File: config.mk
export PLATFORM = ihp-sg13g2
export DESIGN_NAME = ifetch_unit
export DESIGN_NICKNAME = d
export VERILOG_FILES = /design/src/rtl/ifetch_unit.sv
export SDC_FILE = /design/constraint.sdc
export NUM_CORES = 1
export LEC_CHECK = 0
export BUFFER_PORTS_ARGS = -buffer_cell sg13g2_buf_2
export CAP_MARGIN = 20
export CORE_MARGIN = 20
export CORE_UTILIZATION = 47
export DETAILED_ROUTE_END_ITERATION = 16
export GPL_ROUTABILITY_DRIVEN = 1
export HOLD_SLACK_MARGIN = 0.03
export PLACE_DENSITY = 0.88
export SYNTH_ARGS = -nofsm -noshare
export SYNTH_HDL_FRONTEND = slang
export SYNTH_SLANG_ARGS = --single-unit
File: constraint.sdc
create_clock -name clk -period 2.61 [get_ports clk]
set_input_delay 0.522 -clock clk [delete_from_list [all_inputs] [get_ports clk]]
set_output_delay 0.522 -clock clk [all_outputs]
set_load 0.005 [all_outputs]
File: src/rtl/ifetch_unit.sv
`default_nettype none
// ============================================================================
//  Module      : ifetch_unit
//  Description : Instruction fetch stage feeding the vector execution unit.
//                Reads 64-bit opcode pairs from instruction memory with a
//                single outstanding request, issues them on opcode_vld with
//                back-pressure from inst_buff_full, and supports flush.
//  Revision    : 1.0 - initial release
// ============================================================================
module ifetch_unit #(
    parameter int          ADDR_W   = 32,
    parameter int          CNT_W    = 16,
    parameter logic [31:0] NOP_WORD = 32'h0000_0000
) (
    input  logic              clk,
    input  logic              reset,
    input  logic              start,
    input  logic [ADDR_W-1:0] start_pc,
    input  logic [CNT_W-1:0]  inst_count,
    input  logic              flush,
    output logic              imem_req,
    output logic [ADDR_W-1:0] imem_addr,
    input  logic              imem_gnt,
    input  logic              imem_rsp_vld,
    input  logic [63:0]       imem_rsp_data,
    output logic              opcode_vld,
    output logic [31:0]       opcode0,
    output logic [31:0]       opcode1,
    input  logic              inst_buff_full,
    output logic              busy,
    output logic              done
);

    typedef enum logic [1:0] {
        ST_IDLE  = 2'd0,
        ST_REQ   = 2'd1,
        ST_WAIT  = 2'd2,
        ST_ISSUE = 2'd3
    } state_t;

    state_t              r_state;
    state_t              w_state_nxt;
    logic [ADDR_W-1:0]   r_pc;
    logic [CNT_W-1:0]    r_remaining;
    logic                r_outstanding;
    logic [63:0]         r_data;
    logic                r_zero_done;

    logic                w_start_ok;
    logic                w_issue;
    logic                w_last;
    logic                w_gnt_ok;
    logic                w_rsp_take;
    logic                w_unused_pc_lsb;

    // Byte offset within the 8-byte fetch granule is irrelevant.
    assign w_unused_pc_lsb = ^start_pc[2:0];

    assign w_start_ok = (r_state == ST_IDLE) && start && !flush;
    // A response only counts while a request is in flight; in any state other
    // than WAIT it is the stale answer to a flushed request and is dropped.
    assign w_rsp_take = imem_rsp_vld && r_outstanding;
    assign w_gnt_ok   = imem_req && imem_gnt;
    assign w_last     = (r_remaining <= CNT_W'(2));

    // Next-state and output decode
    always_comb begin
        w_state_nxt = r_state;
        imem_req    = 1'b0;
        imem_addr   = '0;
        opcode_vld  = 1'b0;
        opcode0     = 32'h0;
        opcode1     = 32'h0;
        w_issue     = 1'b0;

        case (r_state)
            ST_IDLE: begin
                if (start && (inst_count != '0))
                    w_state_nxt = ST_REQ;
            end
            ST_REQ: begin
                // Hold the request back until any stale response is drained.
                imem_req  = !r_outstanding && !flush;
                imem_addr = imem_req ? r_pc : '0;
                if (w_gnt_ok)
                    w_state_nxt = ST_WAIT;
            end
            ST_WAIT: begin
                if (w_rsp_take)
                    w_state_nxt = ST_ISSUE;
            end
            ST_ISSUE: begin
                w_issue    = !inst_buff_full && !flush;
                opcode_vld = w_issue;
                opcode0    = r_data[31:0];
                opcode1    = (r_remaining >= CNT_W'(2)) ? r_data[63:32] : NOP_WORD;
                if (w_issue)
                    w_state_nxt = w_last ? ST_IDLE : ST_REQ;
            end
            default: w_state_nxt = ST_IDLE;
        endcase

        if (flush)
            w_state_nxt = ST_IDLE;
    end

    assign busy = (r_state != ST_IDLE);
    assign done = (w_issue && w_last) || r_zero_done;

    // State register
    always_ff @(posedge clk or posedge reset) begin
        if (reset)
            r_state <= ST_IDLE;
        else
            r_state <= w_state_nxt;
    end

    // Program counter, remaining count, outstanding flag and pair register
    always_ff @(posedge clk or posedge reset) begin
        if (reset) begin
            r_pc          <= '0;
            r_remaining   <= '0;
            r_outstanding <= 1'b0;
            r_data        <= '0;
            r_zero_done   <= 1'b0;
        end else begin
            r_zero_done <= w_start_ok && (inst_count == '0);

            if (w_start_ok && (inst_count != '0)) begin
                r_pc        <= {start_pc[ADDR_W-1:3], 3'b000};
                r_remaining <= inst_count;
            end

            if (w_gnt_ok)
                r_outstanding <= 1'b1;
            else if (w_rsp_take)
                r_outstanding <= 1'b0;

            if ((r_state == ST_WAIT) && w_rsp_take)
                r_data <= imem_rsp_data;

            if (w_issue) begin
                r_remaining <= w_last ? '0 : (r_remaining - CNT_W'(2));
                r_pc        <= r_pc + ADDR_W'(8);
            end
        end
    end

endmodule
`default_nettype wire

==> metrics.md, run 1 <==
| Metric | Value |
|---|---|
| Nets | 1031 |
| Final Setup Violations | 0 |
| Initial antenna violation count | 0 |
| Clock tree sinks | 113 |
| Top cell by count, worst path | and2_1 |
| Pre-CTS WS | about 0.58 ns |
| Commonest non-fill, non-tap cell in the layout | buf_2 |
| RSZ-0062 raised after global routing | false |
| Resized cells post-CTS | 0 |
| Family with the most delay on the worst path | simple AND/OR/NAND/NOR gates |
| Initial DRC Count | between 300 and 400 |
| DR WL/cell | 29.9 um |
| Sequential area share after synthesis | 50.8% |
| Failing checks | max-fanout violations |
| Max Slew Vio Count | 0 |
| Hold Crit Class | register to register |
| Slowest cell on the critical path | nor4_2 |
| Flop2flop setup slack | 0.97 ns |
| Area delta synth->final | 32.2% |
| Max-fanout violation count | 1 |
| Critical path capture point | opcode1[4] |
| Worst skew pair latency | 0.36 ns |
| Die Width | just under 200 um |
| R2r worst-path depth | 8 |
| Hold Vio Cnt, Final | 0 |
| Tot GR Track Use | 9.82% |
| Clock Skew | 0.00863 ns |
| Max cap viols | 0 |
| Commonest cells after routing, fill and taps aside | buf_2 (213), dfrbpq_1 (113), and2_1 (103) |
| Diode count | 0 |
| CP Max Fanout | 8 |
| Setup TNS | 0 ns |
| Number of global-route vias before repair | 5665 |
| Status | finished, violations left |
| CP Data Required Time | ~2.1 ns |
| Core box area | 22400 um2 |
| Die H | 192 um |
| Power density of the placed cells | 412 nW/um2 |
| GR Overflow Total | 0 |
| Synthesized area | 10900 um2 |
| CP max stage delay | 0.33 ns |
| Post-synth cell types | 33 |
| Placed wire-length estimate | around 21 mm |
| Post-route cell area | ~14000 um2 |
| Worst-Margin Slew | 0.372 ns |
| Avg Cell Area, Syn | 17.2 um2 |
| Buf+Inv Stages, Crit Path | 3 |
| First-pass GRT wire length | 41.2 mm |
| Antenna viol nets, final | 0 |
| Top Ports | 219 |
| Residual DRC count | 0 |
| WS Path Type | register to primary output |
| CP Data Arrival Time | 1.88 ns |
| FF-to-FF End | r_pc[22] |
| Total die area | approximately 37000 um2 |
| Share of layout cells above drive strength 1 | 29.4% |
| Clock Pin Slew Worst Setup and Hold Paths | 0.02 ns |
| Fin cells | roughly 900 |
| PnR worst setup slack | 0.212 ns |
| CTS tree | built |
| Site Rows | 39 |
| Post-CTS setup buffers | 0 |
| Placement Cell Area | 12800 um2 |
| Mapped Cells | approximately 630 |
| Routability cong. | between 0.5 and 0.6 |
| Leak | 618 nW |
| Tcrit/Tclk final | 91.9% |
| Root buffer cell | buf_8 |
| DRT Pass-1 Iters | 5 |
| Slew HR | 85.2% |
| Number of well taps | 0 |
| Flops & latches, synth | 113 |
| PortBufs | 212 |
| FF-to-FF Start | r_state[1] |
| Worst path depth | 8 |
| H-tree Lvls | 5 |
| Final min period | ~2.4 ns |
| Total wire length | 27.6 mm |
| Initial core utilization | 48.7% |
| Yosys warnings | 1 |
| Total number of vias | 5626 |
| Post-DR vias/cell | 6.08 |
| CP startpoint | r_remaining[4] |
| Pin count of the biggest net entering global routing | 17 |
| Fillers | approximately 1100 |
| Fmax | 417 MHz |
| IR drop worst, VDD | ~0.0054 V |
| Num CTS Buffers | slightly below 50 |
| Hold Buf Count CTS | 0 |
| Critical Path Source Type | register |
| Max Root-Sink Buffers | 3 |
| Cells after DPL | 861 |
| Crit. End Element | primary output |
| Critical-path cell list | nor4_2 > nand3_1 > nand2b_1 > and2_1 > buf_4 > buf_1 > and2_1 > buf_2 |
cell type report:
class | instances | area, um2 | share of cell area (%)
inverters | 44 | 241 | 1.68
clock buffers | 49 | 1500 | 10.4
repair buffers | 277 | 2400 | 16.7
flip-flops and latches | 113 | 5540 | 38.4
multi-input cells | 424 | 4610 | 32.0
clock inverters | 15 | 81.6 | 0.567
tie cells | 3 | 21.8 | 0.151
synth_stat cells, drive strengths merged:
master  number  area [um2]
a21oi       29         274
and4        10         147
xnor2        1        14.5
nand4       11         120
a221oi      12         174
or2          3        27.2
or3          2        27.2
nand3       14         127
nand2b       3        27.2
dfrbpq     113        5540
nand2       31         225
o21ai       40         363
inv         44         240
tielo        1        7.26
nor2b        4        36.3
nor3        19         187
buf         52         503
a22oi       22         239
and3         5        63.5
nor4        12         152
nor2        34         247
mux2        64        1160
nand3b       3        38.1
a21o         2        25.4
and2       103         934
flip-flops by register name, indices dropped and copies added, names as in the netlist:
| name | count |
|---|---|
| r_outstanding | 1 |
| r_pc | 29 |
| r_zero_done | 1 |
| r_data | 64 |
| r_state | 2 |
| r_remaining | 16 |
stage by stage:
| step | utilization (%) | total power, W | hold slack [ns] |
|---|---|---|---|
| detailed placement | 57.3 | 0.00338 | 0.301 |
| global route | 64.4 | 0.00612 | 0.306 |
| global placement | 57.3 | 0.00335 | 0.293 |
| CTS | 64.4 | 0.00594 | 0.306 |
| floorplan | - | 0.00320 | 0.273 |
| finish | 64.4 | 0.00594 | 0.306 |
cell families (layout without fill, tap and decap cells):
| kind of cell | Yosys count | in the layout | share of synthesized area [%] |
|---|---|---|---|
| AOI/OAI and AO/OA | 105 | 105 | 9.87 |
| xor gates and xnor gates | 1 | 1 | 0.133 |
| buffers and inverters | 96 | 385 | 6.81 |
| DFF | 113 | 113 | 50.8 |
| muxes | 64 | 64 | 10.7 |
| other | 1 | 3 | 0.0666 |
| and+or+nand+nor | 254 | 254 | 21.7 |
worst min-delay path by stage:
stage | from | to | slack [ns] | cells past startpoint
after floorplan | r_pc[15] | r_pc[15] | 0.27 | 2
after global placement | r_remaining[15] | r_remaining[15] | 0.29 | 2
after detailed placement | r_remaining[15] | r_remaining[15] | 0.30 | 2
after CTS | flush | r_state[1] | 0.31 | 2
after global routing | flush | r_state[1] | 0.31 | 2
final | r_remaining[15] | r_remaining[15] | 0.31 | 2
where the power goes:
group          internal (W)  total (W)  switching, W
clock network       0.00183    0.00255      0.000724
logic              0.000244   0.000484      0.000240
registers           0.00273    0.00290      0.000167
routing by layer:
layer   vias up  wire length (um)  part of all wire (%)  global-route usage [%]
Metal4        0               692                   2.5                   0.232
Metal3      134             12900                    47                    15.8
Metal2     2654             14000                    51                    24.1
Metal1     2838                 -                     -                       -
Metal5        -                 0                     0                       0
worst register-to-register path, stage delays in order (launching register included):
cell      delay (ns)
dfrbpq_1        0.17
buf_1           0.13
or2_1           0.16
or3_1           0.18
nor2_1          0.25
buf_1           0.25
buf_1           0.18
nor2_1          0.06
a221oi_1        0.12
No activity file was read; power rests on OpenSTA's default activity.
==> run 2, diff against run 1 <==
Settings changed: BUFFER_PORTS_ARGS -buffer_cell sg13g2_buf_2 to -buffer_cell sg13g2_buf_1.
==> run 2 against run 1 <==
Compared with the run above:
- the run still ends with max-fanout violations unresolved
- clock skew is 0.0032 ns lower
- die area stayed put
- largest cell class unchanged
- largest power group unchanged
- critical path depth stayed put
- clock power hardly changed
- sequential power hardly changed
- sequential share of layout area is 0.95 points higher
- design area is 2.4% lower
- flip-flop and latch count stayed put
- cell count is 0.65% higher
- global-route usage is 0.17 points lower
- clock-buffer cell count stayed put
- non-clock buffer count is 6 higher
- critical endpoint is now opcode1[7]
==> metrics.md, run 2 (synthesis gave the netlist of run 1 again) <==
| Metric | Value |
|---|---|
| Commonest non-fill, non-tap cell in the layout | buf_1 (was buf_2) |
| Slew HR | 84.5% (was 85.2%) |
| Total number of vias | 5592 (was 5626) |
| Final Util | 62.8% (was 64.4%) |
| Worst hold slack | 0.300 ns (was 0.306 ns) |
| Initial core utilization | 48.7% (unchanged) |
| H-tree Lvls | 5 (unchanged) |
| Die H | 192 um (unchanged) |
| Critical Path Source Type | register (unchanged) |
| Pin count of the biggest net entering global routing | 17 (unchanged) |
| Initial DRC Count | 302 (was 319) |
| IR drop worst, VDD | 0.00466 V (was 0.00536 V) |
| Residual DRC count | 0 (unchanged) |
| DRT Pass-1 Iters | 4 (was 5) |
| Setup TNS | 0 ns (unchanged) |
| Commonest cells after routing, fill and taps aside | buf_1 (281), dfrbpq_1 (113), and2_1 (103) (was buf_2 (213), dfrbpq_1 (113), and2_1 (103)) |
| Core box area | 22400 um2 (unchanged) |
| Die Width | 192 um (unchanged) |
| CP Max Fanout | 8 (unchanged) |
| Total wire length | 26.8 mm (was 27.6 mm) |
| Site Rows | 39 (unchanged) |
| First-pass GRT wire length | 40.8 mm (was 41.2 mm) |
| Failing checks | max-fanout violations (unchanged) |
| Max cap viols | 0 (unchanged) |
| Worst-Margin Slew | 0.389 ns (was 0.372 ns) |
| Number of well taps | 0 (unchanged) |
| Hold Buf Count CTS | 0 (unchanged) |
| Resized cells post-CTS | 0 (unchanged) |
| Fmax | 421 MHz (was 417 MHz) |
| Hold Vio Cnt, Final | 0 (unchanged) |
| Top reg by flops | r_data (unchanged) |
| Tcrit/Tclk final | 90.9% (was 91.9%) |
| Biggest regs | r_data (64), r_pc (29), r_remaining (16) (unchanged) |
| Power density of the placed cells | 420 nW/um2 (was 412 nW/um2) |
| Max Slew Vio Count | 0 (unchanged) |
| Routability cong. | 0.563 (was 0.560) |
| Max Root-Sink Buffers | 3 (unchanged) |
| WL Metal4 | 768 um (was 692 um) |
| Area delta synth->final | 29.0% (was 32.2%) |
| Tot GR Track Use | 9.64% (was 9.82%) |
| Nets | 1037 (was 1031) |
| Max-fanout violation count | 1 (unchanged) |
| Final min period | 2.37 ns (was 2.40 ns) |
| Wire length on Metal3 | 12.7 mm (was 12.9 mm) |
| WS Path Type | register to primary output (unchanged) |
| CTS tree | built (unchanged) |
| Max reg flops | 64 (unchanged) |
| WL Metal2 | 13.3 mm (was 14.0 mm) |
| Num CTS Buffers | 49 (unchanged) |
| Status | finished, violations left (unchanged) |
| Total die area | 37000 um2 (unchanged) |
| Post-CTS setup buffers | 0 (unchanged) |
| GR Overflow Total | 0 (unchanged) |
| Worst skew pair latency | 0.36 ns (about the same) |
| PortBufs | 212 (unchanged) |
| Hold Crit Class | register to register (unchanged) |
| Share of layout cells above drive strength 1 | 6.44% (was 29.4%) |
| Placed wire-length estimate | 20.4 mm (was 20.8 mm) |
| Initial antenna violation count | 0 (unchanged) |
| CP Data Required Time | 2.09 ns (about the same) |
| Antenna viol nets, final | 0 (unchanged) |
| RSZ-0062 raised after global routing | false (unchanged) |
| Clock Skew | 0.00547 ns (was 0.00863 ns) |
| Clock tree sinks | 113 (unchanged) |
| Diode count | 0 (unchanged) |
| Final Setup Violations | 0 (unchanged) |
| Top Ports | 219 (unchanged) |
| Post-DR vias/cell | 6.01 (was 6.08) |
| Root buffer cell | buf_8 (unchanged) |
| CP Data Arrival Time | 1.85 ns (was 1.88 ns) |
| Leak | 624 nW (was 618 nW) |
| Number of global-route vias before repair | 5732 (was 5665) |
| Clock Pin Slew Worst Setup and Hold Paths | 0.02 ns (about the same) |
| Crit. End Element | primary output (unchanged) |
| DR WL/cell | 28.8 um (was 29.9 um) |
-- run 2: cell types whose count changed in the layout (fill, tap and decap cells not counted), sizes merged --
cell / change
buf: +6
-- run 2: layer usage --
layer | vias up | part of all wire (%) | GRT usage [%]
Metal1 | 2842 | - | -
Metal2 | 2604 | 50 | 23.6
Metal3 | 146 | 47 | 15.7
Metal4 | 0 | 2.9 | 0.110
Metal5 | - | 0 | 0
-- run 2: critical path, cell delays in order, from the launching register on --
cell and delay [ns]:
dfrbpq_1 0.23, nor3_2 0.25, nand3_1 0.18, nand2b_1 0.13, and2_1 0.18, buf_1 0.18
buf_1 0.16, and2_1 0.10, buf_1 0.08
-- run 2: final timing paths --
path / endpoint / slack, ns / cells past startpoint / start
max: opcode1[7] / 0.24 / 8 / r_remaining[1]
min: r_remaining[15] / 0.30 / 2 / r_remaining[15]
max reg2reg: r_pc[31] / 0.90 / 6 / r_pc[6]
min reg2reg: r_remaining[15] / 0.30 / 2 / r_remaining[15]
max in group asynchronous: r_pc[5] / 1.47 / 5 / reset
min in group asynchronous: r_pc[20] / 0.44 / 2 / reset
-- run 2: stage by stage --
| step | setup slack [ns] | std cells | area [um2] | total power (W) |
|---|---|---|---|---|
| after floorplan | 0.890 | 636 | 10900 | 0.00320 |
| after global placement | 0.598 | 867 | 12500 | 0.00333 |
| after detailed placement | 0.576 | 867 | 12500 | 0.00335 |
| after CTS | 0.200 | 931 | 14100 | 0.00592 |
| after global routing | 0.0158 | 931 | 14100 | 0.00611 |
| final | 0.237 | 931 | 14100 | 0.00590 |
-- run 2: cell type report --
class                           count  area, um2
Fill cell                        1079       8310
Sequential cell                   113       5540
Multi-Input combinational cell    424       4610
Timing Repair Buffer              283       2060
Clock buffer                       49       1500
Inverter                           44        241
Clock inverter                     15       81.6
Tie cell                            3       21.8
-- run 2: power by group --
group / internal, W / switching, W / total (W)
sequential: 0.00273 / 0.000164 / 0.00290
clock: 0.00183 / 0.000723 / 0.00255
combinational: 0.000220 / 0.000232 / 0.000453
==> run 3, diff against run 2 <==
Settings changed: PLACE_DENSITY 0.88 to 0.78.
==> run 3 against run 2 <==
Compared with the run above:
- the flow still finishes with violations (max-fanout violations)
- die area stayed put
- first-iteration DRC count shrank 2.6%
- global-route usage is 0.29 points lower
- critical path depth is the same
- power is 0.23% lower
- critical path type unchanged
==> metrics.md, run 3 (synthesis gave the netlist of run 1 again) <==
| Metric | Value |
|---|---|
| Status | finished, violations left (unchanged) |
| Failing checks | max-fanout violations (unchanged) |
| Setup TNS | 0 ns (unchanged) |
| Storage cell area | 5540 um2 (unchanged) |
| Slew HR | 70.6% (was 84.5%) |
| Number of global-route vias before repair | 5621 (was 5732) |
| Initial core utilization | 48.7% (unchanged) |
| Max Slew Vio Count | 0 (unchanged) |
| CP Data Arrival Time | 1.86 ns (was 1.85 ns) |
| Area delta synth->final | 28.7% (was 29.0%) |
| Clock Pin Slew Worst Setup and Hold Paths | 0.02 ns (about the same) |
| Post-DR vias/cell | 5.89 (was 6.01) |
| Nets | 1033 (was 1037) |
| Core box area | 22400 um2 (unchanged) |
| Initial antenna violation count | 0 (unchanged) |
| Antenna viol nets, final | 0 (unchanged) |
| CP Data Required Time | 2.09 ns (about the same) |
| Tcrit/Tclk final | 91.4% (was 90.9%) |
| Site Rows | 39 (unchanged) |
| Pre-CTS WS | 0.304 ns (was 0.576 ns) |
| Post-CTS setup buffers | 0 (unchanged) |
| Max Root-Sink Buffers | 3 (unchanged) |
| CP max stage delay | 0.29 ns (was 0.25 ns) |
| H-tree Lvls | 5 (unchanged) |
| Power density of the placed cells | 420 nW/um2 (about the same) |
| CP Max Fanout | 8 (unchanged) |
| IR drop worst, VDD | 0.0129 V (was 0.00466 V) |
| Max-fanout violation count | 1 (unchanged) |
| Residual DRC count | 0 (unchanged) |
| Crit. End Element | primary output (unchanged) |
| Max reg flops | 64 (unchanged) |
| Hold Buf Count CTS | 0 (unchanged) |
| Initial DRC Count | 294 (was 302) |
| Total number of vias | 5458 (was 5592) |
| PnR worst setup slack | 0.225 ns (was 0.237 ns) |
| Slowest cell on the critical path | nor4_2 (was nor3_2) |
| Routability cong. | 0.554 (was 0.563) |
| First-pass GRT wire length | 39.3 mm (was 40.8 mm) |
| Top cell by count, worst path | buf_1 (unchanged) |
| Die H | 192 um (unchanged) |
| Num CTS Buffers | 49 (unchanged) |
| Biggest regs | r_data (64), r_pc (29), r_remaining (16) (unchanged) |
| Total die area | 37000 um2 (unchanged) |
| Clock tree sinks | 113 (unchanged) |
| Top Ports | 219 (unchanged) |
| Top reg by flops | r_data (unchanged) |
| Final min period | 2.38 ns (was 2.37 ns) |
| Resized cells post-CTS | 0 (unchanged) |
| CTS tree | built (unchanged) |
| Fmax | 419 MHz (was 421 MHz) |
| Worst skew pair latency | 0.37 ns (was 0.36 ns) |
| Commonest cells after routing, fill and taps aside | buf_1 (276), dfrbpq_1 (113), and2_1 (103) (was buf_1 (281), dfrbpq_1 (113), and2_1 (103)) |
| Number of well taps | 0 (unchanged) |
| Commonest non-fill, non-tap cell in the layout | buf_1 (unchanged) |
| Footprint of the multi-input gates | 4610 um2 (unchanged) |
| Placed wire-length estimate | 20.5 mm (was 20.4 mm) |
| Worst-Margin Slew | 0.736 ns (was 0.389 ns) |
| GR Overflow Total | 0 (unchanged) |
| Tot GR Track Use | 9.35% (was 9.64%) |
| RSZ-0062 raised after global routing | false (unchanged) |
| Hold Crit Class | register to register (unchanged) |
| Hold Vio Cnt, Final | 0 (unchanged) |
| PortBufs | 212 (unchanged) |
| Diode count | 0 (unchanged) |
| Critical-path cell list | nor4_2 > nand3_1 > nand2b_1 > and2_1 > buf_1 > buf_1 > and2_1 > buf_1 (was nor3_2 > nand3_1 > nand2b_1 > and2_1 > buf_1 > buf_1 > and2_1 > buf_1) |
| Max cap viols | 0 (unchanged) |
| Root buffer cell | buf_8 (unchanged) |
| Clock Skew | 0.00823 ns (was 0.00547 ns) |
| Total wire length | 26.2 mm (was 26.8 mm) |
| DRT Pass-1 Iters | 4 (unchanged) |
| Fillers | 1109 (was 1079) |
| Share of layout cells above drive strength 1 | 6.58% (was 6.44%) |
| WS Path Type | register to primary output (unchanged) |
| Critical Path Source Type | register (unchanged) |
| Final Setup Violations | 0 (unchanged) |
| Pin count of the biggest net entering global routing | 17 (unchanged) |
| Die Width | 192 um (unchanged) |
| DR WL/cell | 28.3 um (was 28.8 um) |
| Leak | 622 nW (was 624 nW) |
## run 3: final timing paths
check / slack (ns) / endpoint / start / cells past startpoint
worst max-delay path: 0.23 / opcode1[6] / r_remaining[4] / 8
worst min-delay path: 0.30 / r_remaining[15] / r_remaining[15] / 2
worst max register to register: 0.98 / r_remaining[4] / r_state[1] / 8
worst min register to register: 0.30 / r_remaining[15] / r_remaining[15] / 2
max in group asynchronous: 1.55 / r_pc[8] / reset / 5
min in group asynchronous: 0.55 / r_data[5] / reset / 3
## run 3: area by class of cell
| type | count | share of cell area (%) |
|---|---|---|
| timing repair buffer | 279 | 14.5 |
| sequential | 113 | 39.5 |
| inverter | 44 | 1.72 |
| tie | 3 | 0.155 |
| clock buffer | 49 | 10.7 |
| multi-input combinational | 424 | 32.9 |
| clock inverter | 15 | 0.582 |
## run 3: stage by stage
step                      total power, W  hold WS, ns  utilization, %  cells  area (um2)
after floorplan                  0.00320        0.273               -    636       10900
after global placement           0.00334        0.290            55.6    863       12400
after detailed placement         0.00335        0.294            55.6    863       12400
after CTS                        0.00591        0.301            62.7    927       14000
after global routing             0.00609        0.306            62.7    927       14000
final                            0.00589        0.298            62.7    927       14000
## run 3: worst max-delay path, delay by kind of cell (launching register included)
kind | cells | cell delay, ns
buffers and inverters | 3 | 0.40
AND/OR/NAND/NOR | 5 | 0.93
flip-flops | 1 | 0.19
## run 3: report_power, final
group          switching (W)  total [W]  internal [W]
Clock               0.000711    0.00254       0.00183
Combinational       0.000232   0.000453      0.000221
Sequential          0.000162    0.00290       0.00273
Total                0.00110    0.00589       0.00478
## run 3: metal layers
layer   track usage (%)  wire length (um)
Metal2             23.1             13000
Metal3             15.2             12400
Metal4                0               808
Metal5                0                 0
